This design was run with a modified .lib file in place of the original IHP SG13G2 PDK's. Gate delays, capacitances and power were changed (see the excerpt below), so these are not the results of the original IHP SG13G2. The PDK's .lef, .gds and wire RC files are unchanged.

===== src/rtl/interleaver_pkg.sv =====
// Shared constants and index math for the WiMAX bit interleaver.
// Optional build macro: INTERLEAVER_REG_OUT_EN (registered outputs).
package interleaver_pkg;

    // QPSK default configuration
    localparam int NCBPS_QPSK = 192;
    localparam int NCPC_QPSK  = 2;
    localparam int D_QPSK     = 16;

    // second-permutation group size, never below 1
    function automatic int calc_s(input int ncpc);
        int s_raw;
        s_raw = ncpc / 2;
        return (s_raw < 1) ? 1 : s_raw;
    endfunction

    // destination position j of input bit k inside an ncbps-bit block
    function automatic int calc_index(
        input int k,
        input int ncbps,
        input int d,
        input int s
    );
        int m;
        int j;
        m = (ncbps / d) * (k % d) + (k / d);
        j = s * (m / s) + ((m + ncbps - ((d * m) / ncbps)) % s);
        return j;
    endfunction

endpackage


===== src/rtl/interleaver_index_gen.sv =====
// Constant lookup of the interleaved position for input counter k.
// Table contents are fixed at elaboration, no runtime division.
module interleaver_index_gen
    import interleaver_pkg::*;
#(
    parameter int Ncbps = NCBPS_QPSK,
    parameter int d     = D_QPSK,
    parameter int s     = 1,
    parameter int W     = $clog2(Ncbps)
) (
    input  logic [W-1:0] k,
    output logic [W-1:0] j
);

    logic [W-1:0] rom [Ncbps];

    for (genvar i = 0; i < Ncbps; i++) begin : g_rom
        assign rom[i] = W'(calc_index(i, Ncbps, d, s));
    end

    // k never leaves 0..Ncbps-1, so the table covers every reachable value
    assign j = rom[k];

endmodule


===== src/rtl/interleaver.sv =====
// Bit-serial WiMAX block interleaver: passes each bit through tagged
// with its interleaved index. Optional macro INTERLEAVER_REG_OUT_EN.
module interleaver
    import interleaver_pkg::*;
#(
    parameter int Ncbps = NCBPS_QPSK,
    parameter int Ncpc  = NCPC_QPSK,
    parameter int d     = D_QPSK,
    localparam int s    = calc_s(Ncpc),
    localparam int W    = $clog2(Ncbps)
) (
    input  logic         clk,
    input  logic         resetN,
    input  logic         ready_buffer,
    input  logic         valid_fec,
    input  logic         data_in,
    output logic         data_out,
    output logic [W-1:0] data_out_index,
    output logic         ready_interleaver,
    output logic         valid_interleaver
);

    if ((Ncbps % d) != 0 || s < 1 || Ncpc < 1) begin : g_param_err
        $error("interleaver: Ncbps must be a multiple of d and s >= 1");
    end

    logic [W-1:0] k;
    logic [W-1:0] j;
    logic         xfer;

    assign xfer = valid_fec && ready_buffer && !resetN;

    // input bit counter, wraps at the block boundary without a bubble
    always_ff @(posedge clk) begin
        if (resetN) begin
            k <= '0;
        end else if (xfer) begin
            if (k == W'(Ncbps - 1)) begin
                k <= '0;
            end else begin
                k <= k + 1'b1;
            end
        end
    end

    interleaver_index_gen #(
        .Ncbps (Ncbps),
        .d     (d),
        .s     (s),
        .W     (W)
    ) u_index_gen (
        .k (k),
        .j (j)
    );

    assign ready_interleaver = ready_buffer && !resetN;

`ifdef INTERLEAVER_REG_OUT_EN
    // output stage loads on each transfer, valid drops on any idle cycle
    always_ff @(posedge clk) begin
        if (resetN) begin
            data_out          <= 1'b0;
            data_out_index    <= '0;
            valid_interleaver <= 1'b0;
        end else if (xfer) begin
            data_out          <= data_in;
            data_out_index    <= j;
            valid_interleaver <= 1'b1;
        end else begin
            valid_interleaver <= 1'b0;
        end
    end
`else
    // zero-latency outputs, forced quiet while reset is held
    always_comb begin
        data_out          = data_in && !resetN;
        data_out_index    = resetN ? '0 : j;
        valid_interleaver = valid_fec && !resetN;
    end
`endif

endmodule


===== config.mk =====
export PLATFORM = ihp-sg13g2
export DESIGN_NAME = interleaver
export DESIGN_NICKNAME = d
export VERILOG_FILES = /design/src/rtl/interleaver_pkg.sv /design/src/rtl/interleaver_index_gen.sv /design/src/rtl/interleaver.sv
export SDC_FILE = /design/constraint.sdc
export NUM_CORES = 1
export LEC_CHECK = 0
export BUFFER_PORTS_ARGS = -buffer_cell sg13g2_buf_2
export CELL_PAD_IN_SITES_DETAIL_PLACEMENT = 1
export CELL_PAD_IN_SITES_GLOBAL_PLACEMENT = 1
export CORE_MARGIN = 25
export CORE_UTILIZATION = 25
export DETAILED_ROUTE_END_ITERATION = 8
export HOLD_SLACK_MARGIN = 0.06
export LIB_FILES = /design/modified/sg13g2_stdcell_typ_1p20V_25C.lib
export PLACE_DENSITY = 0.57
export SYNTH_ARGS = -nofsm -noshare
export SYNTH_HDL_FRONTEND = slang
export SYNTH_SLANG_ARGS = --single-unit

===== constraint.sdc =====
create_clock -name clk -period 1.56 [get_ports clk]
set_input_delay 0 -clock clk [delete_from_list [all_inputs] [get_ports clk]]
set_output_delay 0 -clock clk [all_outputs]
set_load 0.02 [all_outputs]

===== ihp-sg13g2_excerpts/config.mk =====
# From ihp-sg13g2/config.mk (excerpt)
# The design's config.mk overrides what is set with ?=.
export DONT_USE_CELLS += \
sg13g2_lgcp_1 \
sg13g2_sighold \
sg13g2_slgcp_1 \
sg13g2_dfrbp_2
export IO_PLACER_V ?= Metal2
export IO_PLACER_H ?= Metal3
export CORE_MARGIN ?= 17.5
export PLACE_DENSITY ?= 0.65
export MIN_ROUTING_LAYER    ?= Metal2
export MAX_ROUTING_LAYER    ?= Metal5

===== ihp-sg13g2_excerpts/tech.lef =====
# From ihp-sg13g2/lef/sg13g2_tech.lef (excerpt)
LAYER Metal1
  TYPE ROUTING ;
  DIRECTION HORIZONTAL ;
  PITCH 0.42 ;
  WIDTH 0.16 ;
END Metal1
LAYER Metal2
  TYPE ROUTING ;
  DIRECTION VERTICAL ;
  PITCH 0.48 ;
  WIDTH 0.20 ;
END Metal2
LAYER Metal3
  TYPE ROUTING ;
  DIRECTION HORIZONTAL ;
  PITCH 0.42 ;
  WIDTH 0.20 ;
END Metal3
LAYER Metal4
  TYPE ROUTING ;
  DIRECTION VERTICAL ;
  PITCH 0.48 ;
  WIDTH 0.20 ;
END Metal4
LAYER Metal5
  TYPE ROUTING ;
  DIRECTION HORIZONTAL ;
  PITCH 0.42 ;
  WIDTH 0.20 ;
END Metal5
# From ihp-sg13g2/lef/sg13g2_stdcell.lef (excerpt)
SITE CoreSite
  CLASS CORE ;
  SIZE 0.48 BY 3.78 ;
END CoreSite

===== ihp-sg13g2_excerpts/setRC.tcl =====
# From ihp-sg13g2/setRC.tcl (excerpt)
# kohm/um and pF/um, for estimates until the routed wires are extracted.
set_layer_rc -layer Metal2 -resistance 2.53519E-03 -capacitance 1.69121E-04
set_layer_rc -layer Metal3 -resistance 1.54329E-03 -capacitance 1.82832E-04
set_layer_rc -layer Metal4 -resistance 6.31424E-04 -capacitance 1.66454E-04
set_layer_rc -layer Metal5 -resistance 6.84051E-04 -capacitance 8.57431E-05
set_wire_rc -signal -resistance 2.07259E-03 -capacitance 1.73072E-04
set_wire_rc -clock -resistance 2.48603E-03 -capacitance 1.44812E-04

===== ihp-sg13g2_excerpts/modified/cells.lib =====
/* Modified .lib (not the original IHP SG13G2 values) */
/* Excerpt of the modified library that the flow read. Cells: for some kinds of gate, the type with
   the most instances after synthesis. It also covers part of the worst setup path after synthesis.
   Delay tables are given for some arcs of that path, cut to the rows and columns near its slews and
   loads. Where several tables fit an arc's edges, the slowest sets its delay; tables that set no
   delay on this path are left out. Further tables are examples, with their first few index points
   only. Everything else is left out. */
/* /design/modified/sg13g2_stdcell_typ_1p20V_25C.lib (modified) */
library (sg13g2_stdcell_typ_1p20V_25C) {
  delay_model : table_lookup;
  capacitive_load_unit (1,pf);
  leakage_power_unit : "1pW";
  time_unit : "1ns";
  voltage_unit : "1V";
  nom_voltage : 1.2;
  power_lut_template (POWER_7x7ds1) {
    variable_1 : input_transition_time;
    variable_2 : total_output_net_capacitance;
  }
  lu_table_template (TIMING_DELAY_7x7ds1) {
    variable_1 : input_net_transition;
    variable_2 : total_output_net_capacitance;
  }
  power_lut_template (passive_POWER_7x1ds1) {
    variable_1 : input_transition_time;
  }
  cell (sg13g2_a21oi_1) {
    area : 9.072;
    cell_leakage_power : 103.029;
    pin (Y) {
      direction : "output";
      function : "!((A1*A2)+B1)";
      max_capacitance : 0.3;
      timing () {
        related_pin : "A1";
        timing_sense : negative_unate;
        timing_type : combinational;
        cell_rise (TIMING_DELAY_7x7ds1) {
          index_1 ("0.0186, 0.0966");
          index_2 ("0.001, 0.0234");
          values ( \
            "0.068958, 0.262693", \
            "0.106792, 0.310408" \
          );
        }
      }
    }
    pin (A1) {
      direction : "input";
      capacitance : 0.0029235;
    }
    pin (A2) {
      direction : "input";
      capacitance : 0.00295801;
    }
    pin (B1) {
      direction : "input";
      capacitance : 0.00279194;
    }
  }
  cell (sg13g2_and4_1) {
    area : 14.5152;
    cell_leakage_power : 165.581;
    pin (X) {
      direction : "output";
      function : "(A*B*C*D)";
      max_capacitance : 0.3;
      timing () {
        related_pin : "A";
        timing_sense : positive_unate;
        timing_type : combinational;
        cell_rise (TIMING_DELAY_7x7ds1) {
          index_1 ("0.0186, 0.0966, 0.174");
          index_2 ("0.001, 0.0234, 0.039");
          values ( \
            "0.154745, 0.267444, 0.329416", \
            "0.19565, 0.309282, 0.371144", \
            "0.229058, 0.343937, 0.406212" \
          );
        }
      }
    }
    pin (A) {
      direction : "input";
      capacitance : 0.00274893;
    }
    pin (B) {
      direction : "input";
      capacitance : 0.00289512;
    }
    pin (C) {
      direction : "input";
      capacitance : 0.00288978;
    }
    pin (D) {
      direction : "input";
      capacitance : 0.00289901;
    }
  }
  cell (sg13g2_buf_1) {
    area : 7.2576;
    cell_leakage_power : 115.833;
    pin (X) {
      direction : "output";
      function : "A";
      max_capacitance : 0.3;
    }
    pin (A) {
      direction : "input";
      capacitance : 0.00248973;
    }
  }
  cell (sg13g2_buf_8) {
    area : 23.5872;
    pin (X) {
      direction : "output";
      function : "A";
      max_capacitance : 2.4;
      timing () {
        related_pin : "A";
        timing_sense : positive_unate;
        timing_type : combinational;
        cell_rise (TIMING_DELAY_7x7ds1) {
          index_1 ("0.0186, 0.0966, 0.174");
          index_2 ("0.001, 0.1872");
          values ( \
            "0.0709554, 0.163463", \
            "0.118972, 0.212973", \
            "0.150211, 0.246705" \
          );
        }
      }
    }
    pin (A) {
      direction : "input";
      capacitance : 0.00942236;
    }
  }
  cell (sg13g2_dfrbpq_1) {
    area : 48.9888;
    cell_leakage_power : 663.671;
    pin (Q) {
      direction : "output";
      function : "IQ";
      max_capacitance : 0.3;
      timing () {
        related_pin : "CLK";
        timing_sense : non_unate;
        timing_type : rising_edge;
        cell_rise (TIMING_DELAY_7x7ds1) {
          index_1 ("0.0186, 0.0966");
          index_2 ("0.001, 0.0234");
          values ( \
            "0.162564, 0.230418", \
            "0.201638, 0.27009" \
          );
        }
      }
    }
    pin (CLK) {
      direction : "input";
      capacitance : 0.00279738;
      internal_power () {
        rise_power (passive_POWER_7x1ds1) {
          index_1 ("0.0186, 0.0966, 0.174");
          values ( \
            "0.0131457, 0.012686, 0.0127174" \
          );
        }
      }
    }
    pin (D) {
      direction : "input";
      capacitance : 0.00143382;
    }
    pin (RESET_B) {
      direction : "input";
      capacitance : 0.00513753;
    }
    ff (IQ,IQN) {
      clear : "RESET_B'";
      clocked_on : "CLK";
      next_state : "D";
    }
  }
  cell (sg13g2_inv_1) {
    area : 5.4432;
    cell_leakage_power : 87.5744;
    pin (Y) {
      direction : "output";
      function : "!(A)";
      max_capacitance : 0.3;
      timing () {
        related_pin : "A";
        timing_sense : negative_unate;
        timing_type : combinational;
        cell_rise (TIMING_DELAY_7x7ds1) {
          index_1 ("0.0186, 0.0966");
          index_2 ("0.001, 0.0234");
          values ( \
            "0.0205647, 0.0848969", \
            "0.0398334, 0.127379" \
          );
        }
      }
    }
    pin (A) {
      direction : "input";
      capacitance : 0.0029248;
    }
  }
  cell (sg13g2_mux2_1) {
    area : 18.144;
    cell_leakage_power : 182.291;
    pin (X) {
      direction : "output";
      function : "(!S*A0)+(S*A1)";
      max_capacitance : 0.3;
      timing () {
        related_pin : "S";
        timing_sense : negative_unate;
        timing_type : combinational;
        when : "(A0 * !A1)";
        cell_fall (TIMING_DELAY_7x7ds1) {
          index_1 ("0.0966, 0.174, 0.3294");
          index_2 ("0.001, 0.0234");
          values ( \
            "0.232189, 0.321296", \
            "0.260909, 0.349857", \
            "0.302106, 0.39118" \
          );
        }
      }
    }
    pin (A0) {
      direction : "input";
      capacitance : 0.00316983;
    }
    pin (A1) {
      direction : "input";
      capacitance : 0.00328846;
    }
    pin (S) {
      direction : "input";
      capacitance : 0.00575735;
    }
  }
  cell (sg13g2_nand2_1) {
    area : 7.2576;
    cell_leakage_power : 113.744;
    pin (Y) {
      direction : "output";
      function : "!(A*B)";
      max_capacitance : 0.3;
    }
    pin (A) {
      direction : "input";
      capacitance : 0.00378057;
    }
    pin (B) {
      direction : "input";
      capacitance : 0.00390134;
    }
  }
  cell (sg13g2_nand4_1) {
    area : 10.8864;
    pin (Y) {
      direction : "output";
      function : "!(A*B*C*D)";
      max_capacitance : 0.3;
      timing () {
        related_pin : "D";
        timing_sense : negative_unate;
        timing_type : combinational;
        cell_fall (TIMING_DELAY_7x7ds1) {
          index_1 ("0.0186, 0.0966");
          index_2 ("0.001, 0.0234, 0.039");
          values ( \
            "0.0862746, 0.271326, 0.398777", \
            "0.113146, 0.301584, 0.429411" \
          );
        }
      }
    }
    pin (A) {
      direction : "input";
      capacitance : 0.00376105;
    }
    pin (B) {
      direction : "input";
      capacitance : 0.00394355;
    }
    pin (C) {
      direction : "input";
      capacitance : 0.00396808;
    }
    pin (D) {
      direction : "input";
      capacitance : 0.00392914;
    }
  }
  cell (sg13g2_nor2b_1) {
    area : 9.072;
    cell_leakage_power : 92.4832;
    pin (Y) {
      direction : "output";
      function : "!(A+!B_N)";
      max_capacitance : 0.3;
      internal_power () {
        related_pin : "B_N";
        rise_power (POWER_7x7ds1) {
          index_1 ("0.0186, 0.0966, 0.174");
          index_2 ("0.001, 0.0234, 0.039");
          values ( \
            "0.0077712, 0.0080691, 0.00804782", \
            "0.00759375, 0.00797506, 0.00814192", \
            "0.00753435, 0.00788458, 0.00789674" \
          );
        }
      }
    }
    pin (A) {
      direction : "input";
      capacitance : 0.00356665;
    }
    pin (B_N) {
      direction : "input";
      capacitance : 0.00276443;
    }
  }
  cell (sg13g2_nor4_2) {
    area : 21.7728;
    pin (Y) {
      direction : "output";
      function : "!(A+B+C+D)";
      max_capacitance : 0.6;
      timing () {
        related_pin : "D";
        timing_sense : negative_unate;
        timing_type : combinational;
        cell_rise (TIMING_DELAY_7x7ds1) {
          index_1 ("0.0966, 0.174, 0.3294");
          index_2 ("0.001, 0.0468, 0.078");
          values ( \
            "0.142786, 0.603126, 0.909077", \
            "0.172276, 0.648179, 0.953834", \
            "0.213525, 0.743143, 1.05061" \
          );
        }
      }
    }
    pin (A) {
      direction : "input";
      capacitance : 0.00702583;
    }
    pin (B) {
      direction : "input";
      capacitance : 0.00697494;
    }
    pin (C) {
      direction : "input";
      capacitance : 0.00691991;
    }
    pin (D) {
      direction : "input";
      capacitance : 0.00675144;
    }
  }
  cell (sg13g2_o21ai_1) {
    area : 9.072;
    cell_leakage_power : 110.177;
    pin (Y) {
      direction : "output";
      function : "!((A1+A2)*B1)";
      max_capacitance : 0.3;
      timing () {
        related_pin : "A1";
        timing_sense : negative_unate;
        timing_type : combinational;
        cell_rise (TIMING_DELAY_7x7ds1) {
          index_1 ("0.0186, 0.0966, 0.174");
          index_2 ("0.001, 0.0234");
          values ( \
            "0.116304, 0.389111", \
            "0.165906, 0.445496", \
            "0.198158, 0.493751" \
          );
        }
      }
    }
    pin (A1) {
      direction : "input";
      capacitance : 0.0032704;
    }
    pin (A2) {
      direction : "input";
      capacitance : 0.00324038;
    }
    pin (B1) {
      direction : "input";
      capacitance : 0.00311334;
    }
  }
  cell (sg13g2_or3_1) {
    area : 12.7008;
    cell_leakage_power : 130.458;
    pin (X) {
      direction : "output";
      function : "(A+B+C)";
      max_capacitance : 0.3;
      timing () {
        related_pin : "A";
        timing_sense : positive_unate;
        timing_type : combinational;
        cell_rise (TIMING_DELAY_7x7ds1) {
          index_1 ("0.0186, 0.0966");
          index_2 ("0.001, 0.0234, 0.039");
          values ( \
            "0.0729487, 0.149383, 0.198775", \
            "0.119149, 0.196029, 0.245376" \
          );
        }
      }
    }
    pin (A) {
      direction : "input";
      capacitance : 0.00370975;
    }
    pin (B) {
      direction : "input";
      capacitance : 0.00361451;
    }
    pin (C) {
      direction : "input";
      capacitance : 0.0034364;
    }
  }
  cell (sg13g2_tiehi) {
    area : 7.2576;
    cell_leakage_power : 87.0991;
    pin (L_HI) {
      direction : "output";
      function : "1";
    }
  }
  cell (sg13g2_xnor2_1) {
    area : 14.5152;
    cell_leakage_power : 188.924;
    pin (Y) {
      direction : "output";
      function : "!(A^B)";
      max_capacitance : 0.3;
      timing () {
        related_pin : "A";
        timing_sense : non_unate;
        timing_type : combinational;
        cell_rise (TIMING_DELAY_7x7ds1) {
          index_1 ("0.0186, 0.0966");
          index_2 ("0.001, 0.0234, 0.039");
          values ( \
            "0.0712589, 0.244204, 0.362015", \
            "0.107339, 0.286344, 0.404631" \
          );
        }
      }
      internal_power () {
        related_pin : "B";
        rise_power (POWER_7x7ds1) {
          index_1 ("0.0186, 0.0966");
          index_2 ("0.001, 0.0234, 0.039");
          values ( \
            "0.0102615, 0.0102189, 0.00998606", \
            "0.00982654, 0.0100299, 0.00998048" \
          );
        }
      }
    }
    pin (A) {
      direction : "input";
      capacitance : 0.00590288;
    }
    pin (B) {
      direction : "input";
      capacitance : 0.00534273;
    }
  }
}

(results with the modified .lib)
== Cells and area after synthesis, for the excerpt's cell types ==
{| class="wikitable"
|+ Instances and area
! library cell !! number !! area of all instances (um^2)
|-
| nor2b_1 || 11 || 99.8
|-
| dfrbpq_1 || 8 || 391.9
|-
| xnor2_1 || 5 || 72.6
|-
| nand2_1 || 4 || 29.0
|-
| inv_1 || 4 || 21.8
|-
| a21oi_1 || 3 || 27.2
|-
| buf_1 || 3 || 21.8
|-
| buf_8 || 2 || 47.2
|-
| mux2_1 || 2 || 36.3
|-
| nand4_1 || 2 || 21.8
|-
| o21ai_1 || 2 || 18.1
|-
| nor4_2 || 1 || 21.8
|-
| and4_1 || 1 || 14.5
|-
| or3_1 || 1 || 12.7
|-
| tiehi || 1 || 7.3
|-
| types not in the excerpt (10) || 24 || 234.0
|-
| all cells || 74 || 1077.7
|}

== Worst setup path after synthesis, arc by arc ==
Ideal clock, no wire load.

* Path kind: register -> register
* Launch clock arrival: 0.0000 ns

{| class="wikitable"
|+ Arcs
! library cell !! pins !! transitions !! input slew (ns) !! load (pF) !! cell delay (ns)
|-
| dfrbpq_1 || CLK->Q || rise->rise || 0.0000 || 0.0096 || 0.1792
|-
| buf_8 || A->X || rise->rise || 0.0521 || 0.0340 || 0.1081
|-
| nand4_1 || D->Y || rise->fall || 0.0403 || 0.0065 || 0.1396
|-
| nor4_2 || D->Y || fall->rise || 0.1201 || 0.0116 || 0.2596
|-
| mux2_1 || S->X || rise->fall || 0.2756 || 0.0027 || 0.2947
|-
| nor2b_1 || B_N->Y || fall->fall || 0.0488 || 0.0014 || 0.1204
|}

* Arrival time: 1.1015 ns
* Data required time: 1.4186 ns
* Slack: 0.3171 ns

(results with the modified .lib)
==> flow_summary.ini <==
[global_route]
grt_pass1_wl_mm = 3.621
grt_pass1_vias = 614
antenna_found_initial = 0
grt_remaining_overflow = 0
grt_max_degree = 9
grtUsageTotal_pct = 2.382

[clock_network]
root_buffer = buf_2
cts_buffers = 3
htreeDepth = 1
cts_buffer_depth = 2
clk_latency_ns = 0.21
clkSinkCount = 8
clk_pin_slew_ns = 0.07
cts_tree = done
post-cts-setup-buffers = 0

[sta]
drv_fanout = 0
hold_viol_final = 0
setup_viol = 0
fin_setup_tns_ns = 0
timing.final.crit_share_pct = 91.12
skew_ns = 0.002367
hold_ws_ns = 0.1566
timing.fmax_mhz = 703.5
slew_headroom_pct = 87.92
rsz0062_at_grt = no
maxSlewViolCount = 0
period_minus_slack_ns = 1.422
worst_pin_slew_ns = 0.3028

[floorplan]
initial_core_util_pct = 27.50
die_w_um = 115.7
rows = 16
fp.dieH_um = 115.7
taps = 0
num_io_pins = 16
dieArea_um2 = 13380
coreArea_um2 = 3919

[drt]
vias = 538
wl_per_cell_um = 21.25
ant_nets = 0
drt-initial-drc-count = 11
drcViolationCount = 0
via_per_inst = 5.380
wl_mm = 2.125
firstDrtPassIters = 5

[power_and_ir_drop]
report.power.total_uw = 485.3
leakage_nw = 232.8
vdd_drop_max_uv = 2659
powerDensity_nw_per_um2 = 382.7

[layout]
final_cells = 100
final_common_cell = buf_2
reg.largest.list = k: 8 flops
nNetsFinal = 107
regMostFlops = k
area_growth_pct = 17.68
largest_reg_flops = 8
num-fill-cells = 298
drive_gt1_share_pct = 22.00
antennaDiodeCount = 0
final_cell_mix = 19 x buf_2, 11 x nor2b_1, 9 x nor2_1

[synth]
ys_warn_count = 1
syn_avg_cell_area_um2 = 14.56
yosysSeqAreaShare_pct = 36.37
synth_seq_cells = 8
ys.flop_type = dfrbpq_1
synth_cell_types = 25
synth_area_um2 = 1078
syn_inst = 74

[worst_setup_path]
rrSetupSlack_ns = 0.23
crit_arrival_ns = 1.42
path_class = register to output pin
cp_max_fo = 7
r2r_cells = 4
rr_startpoint = k[1]
crit_path_end_kind = output pin
crit_required_ns = 1.56
crit_end = data_out_index[5]
timing.rr.end = k[7]
cp-start-kind = register
startpoint = k[7]

[min_path]
hold_class = input port to register
hold_depth = 4

[placed_design]
dpl.hpwl_mm = 1.766
port_buffers = 15
routabilityCongestion = 0.4967
dp_cells = 97

[flow_run]
cap_violations = 0

[outcome]
status = finished, final reports clean
## report_power, final
group / switching, mW / internal [mW]
Clock: 0.0483 / 0.0506
Combinational: 0.0275 / 0.0252
Sequential: 0.00185 / 0.332
Total: 0.0776 / 0.407
## area by class of cell
cell class	count	area (um^2)	area share, %
Clock buffer	3	27.22	2.146
Multi-Input combinational cell	56	587.9	46.35
Sequential cell	8	391.9	30.90
Timing Repair Buffer	21	181.4	14.31
Tie cell	8	58.06	4.578
Inverter	4	21.77	1.717
## what timing repair did
action / CTS / global route
hold buffers: 0 / 0
setup endpoints to repair: 0 / 2
resized for setup: 0 / 1
## critical path, stage by stage (launching register included)
cell	delay, ns
dfrbpq_1	0.27
o21ai_1	0.27
a22oi_1	0.22
xor2_1	0.17
nor2_1	0.12
buf_2	0.17
## through the flow
step	util (%)	worst slack [ns]	cell area, um^2
6_report	32.36	0.1385	1268
5_1_grt	32.36	0.0004952	1268
4_1_cts	32.31	0.08965	1266
3_5_place_dp	31.62	0.2430	1239
3_3_place_gp	31.62	0.2967	1239
2_1_floorplan	-	0.3171	1129
## Yosys cell counts, types with 2 or more instances
cell type / instances / area [um^2]
a21oi_1: 3 / 27.22
a22oi_1: 2 / 21.70
buf_1: 3 / 21.77
buf_8: 2 / 47.17
dfrbpq_1: 8 / 391.9
inv_1: 4 / 21.77
mux2_1: 2 / 36.29
nand2_1: 4 / 29.03
nand3_1: 2 / 18.14
nand4_1: 2 / 21.77
nor2_1: 9 / 65.32
nor2b_1: 11 / 99.79
nor3_1: 3 / 27.22
o21ai_1: 2 / 18.14
xnor2_1: 5 / 72.58
xor2_1: 3 / 43.55
## logic make-up (layout without fill, tap and decap cells)
group | after synthesis | count (layout) | share of synthesized area [%]
mux | 2 | 2 | 3.367
flops | 8 | 8 | 36.37
xor+xnor | 8 | 8 | 10.78
simple gates | 38 | 38 | 33.00
buf+inv | 9 | 28 | 8.418
compound gates | 8 | 8 | 7.401
other cells | 1 | 8 | 0.6734
## worst min-delay path by stage
| stage | start | end | slack, ns |
|---|---|---|---|
| floorplan | data_in | data_out | 0.16 |
| global placement | resetN | valid_interleaver | 0.28 |
| detailed placement | resetN | valid_interleaver | 0.29 |
| CTS | ready_buffer | k[1] | 0.16 |
| global route | ready_buffer | k[0] | 0.20 |
| finish | valid_fec | k[1] | 0.16 |
## routing by layer
layer / GRT usage [%] / wire length [um] / vias to the layer above / part of all wire, %
Metal1: - / - / 292 / -
Metal2: 5.420 / 945 / 240 / 44
Metal3: 4.225 / 1112 / 4 / 52
Metal4: 0 / 47 / 2 / 2.2
Metal5: 0 / 19 / - / 0.89
No activity file was read; power rests on OpenSTA's default activity.
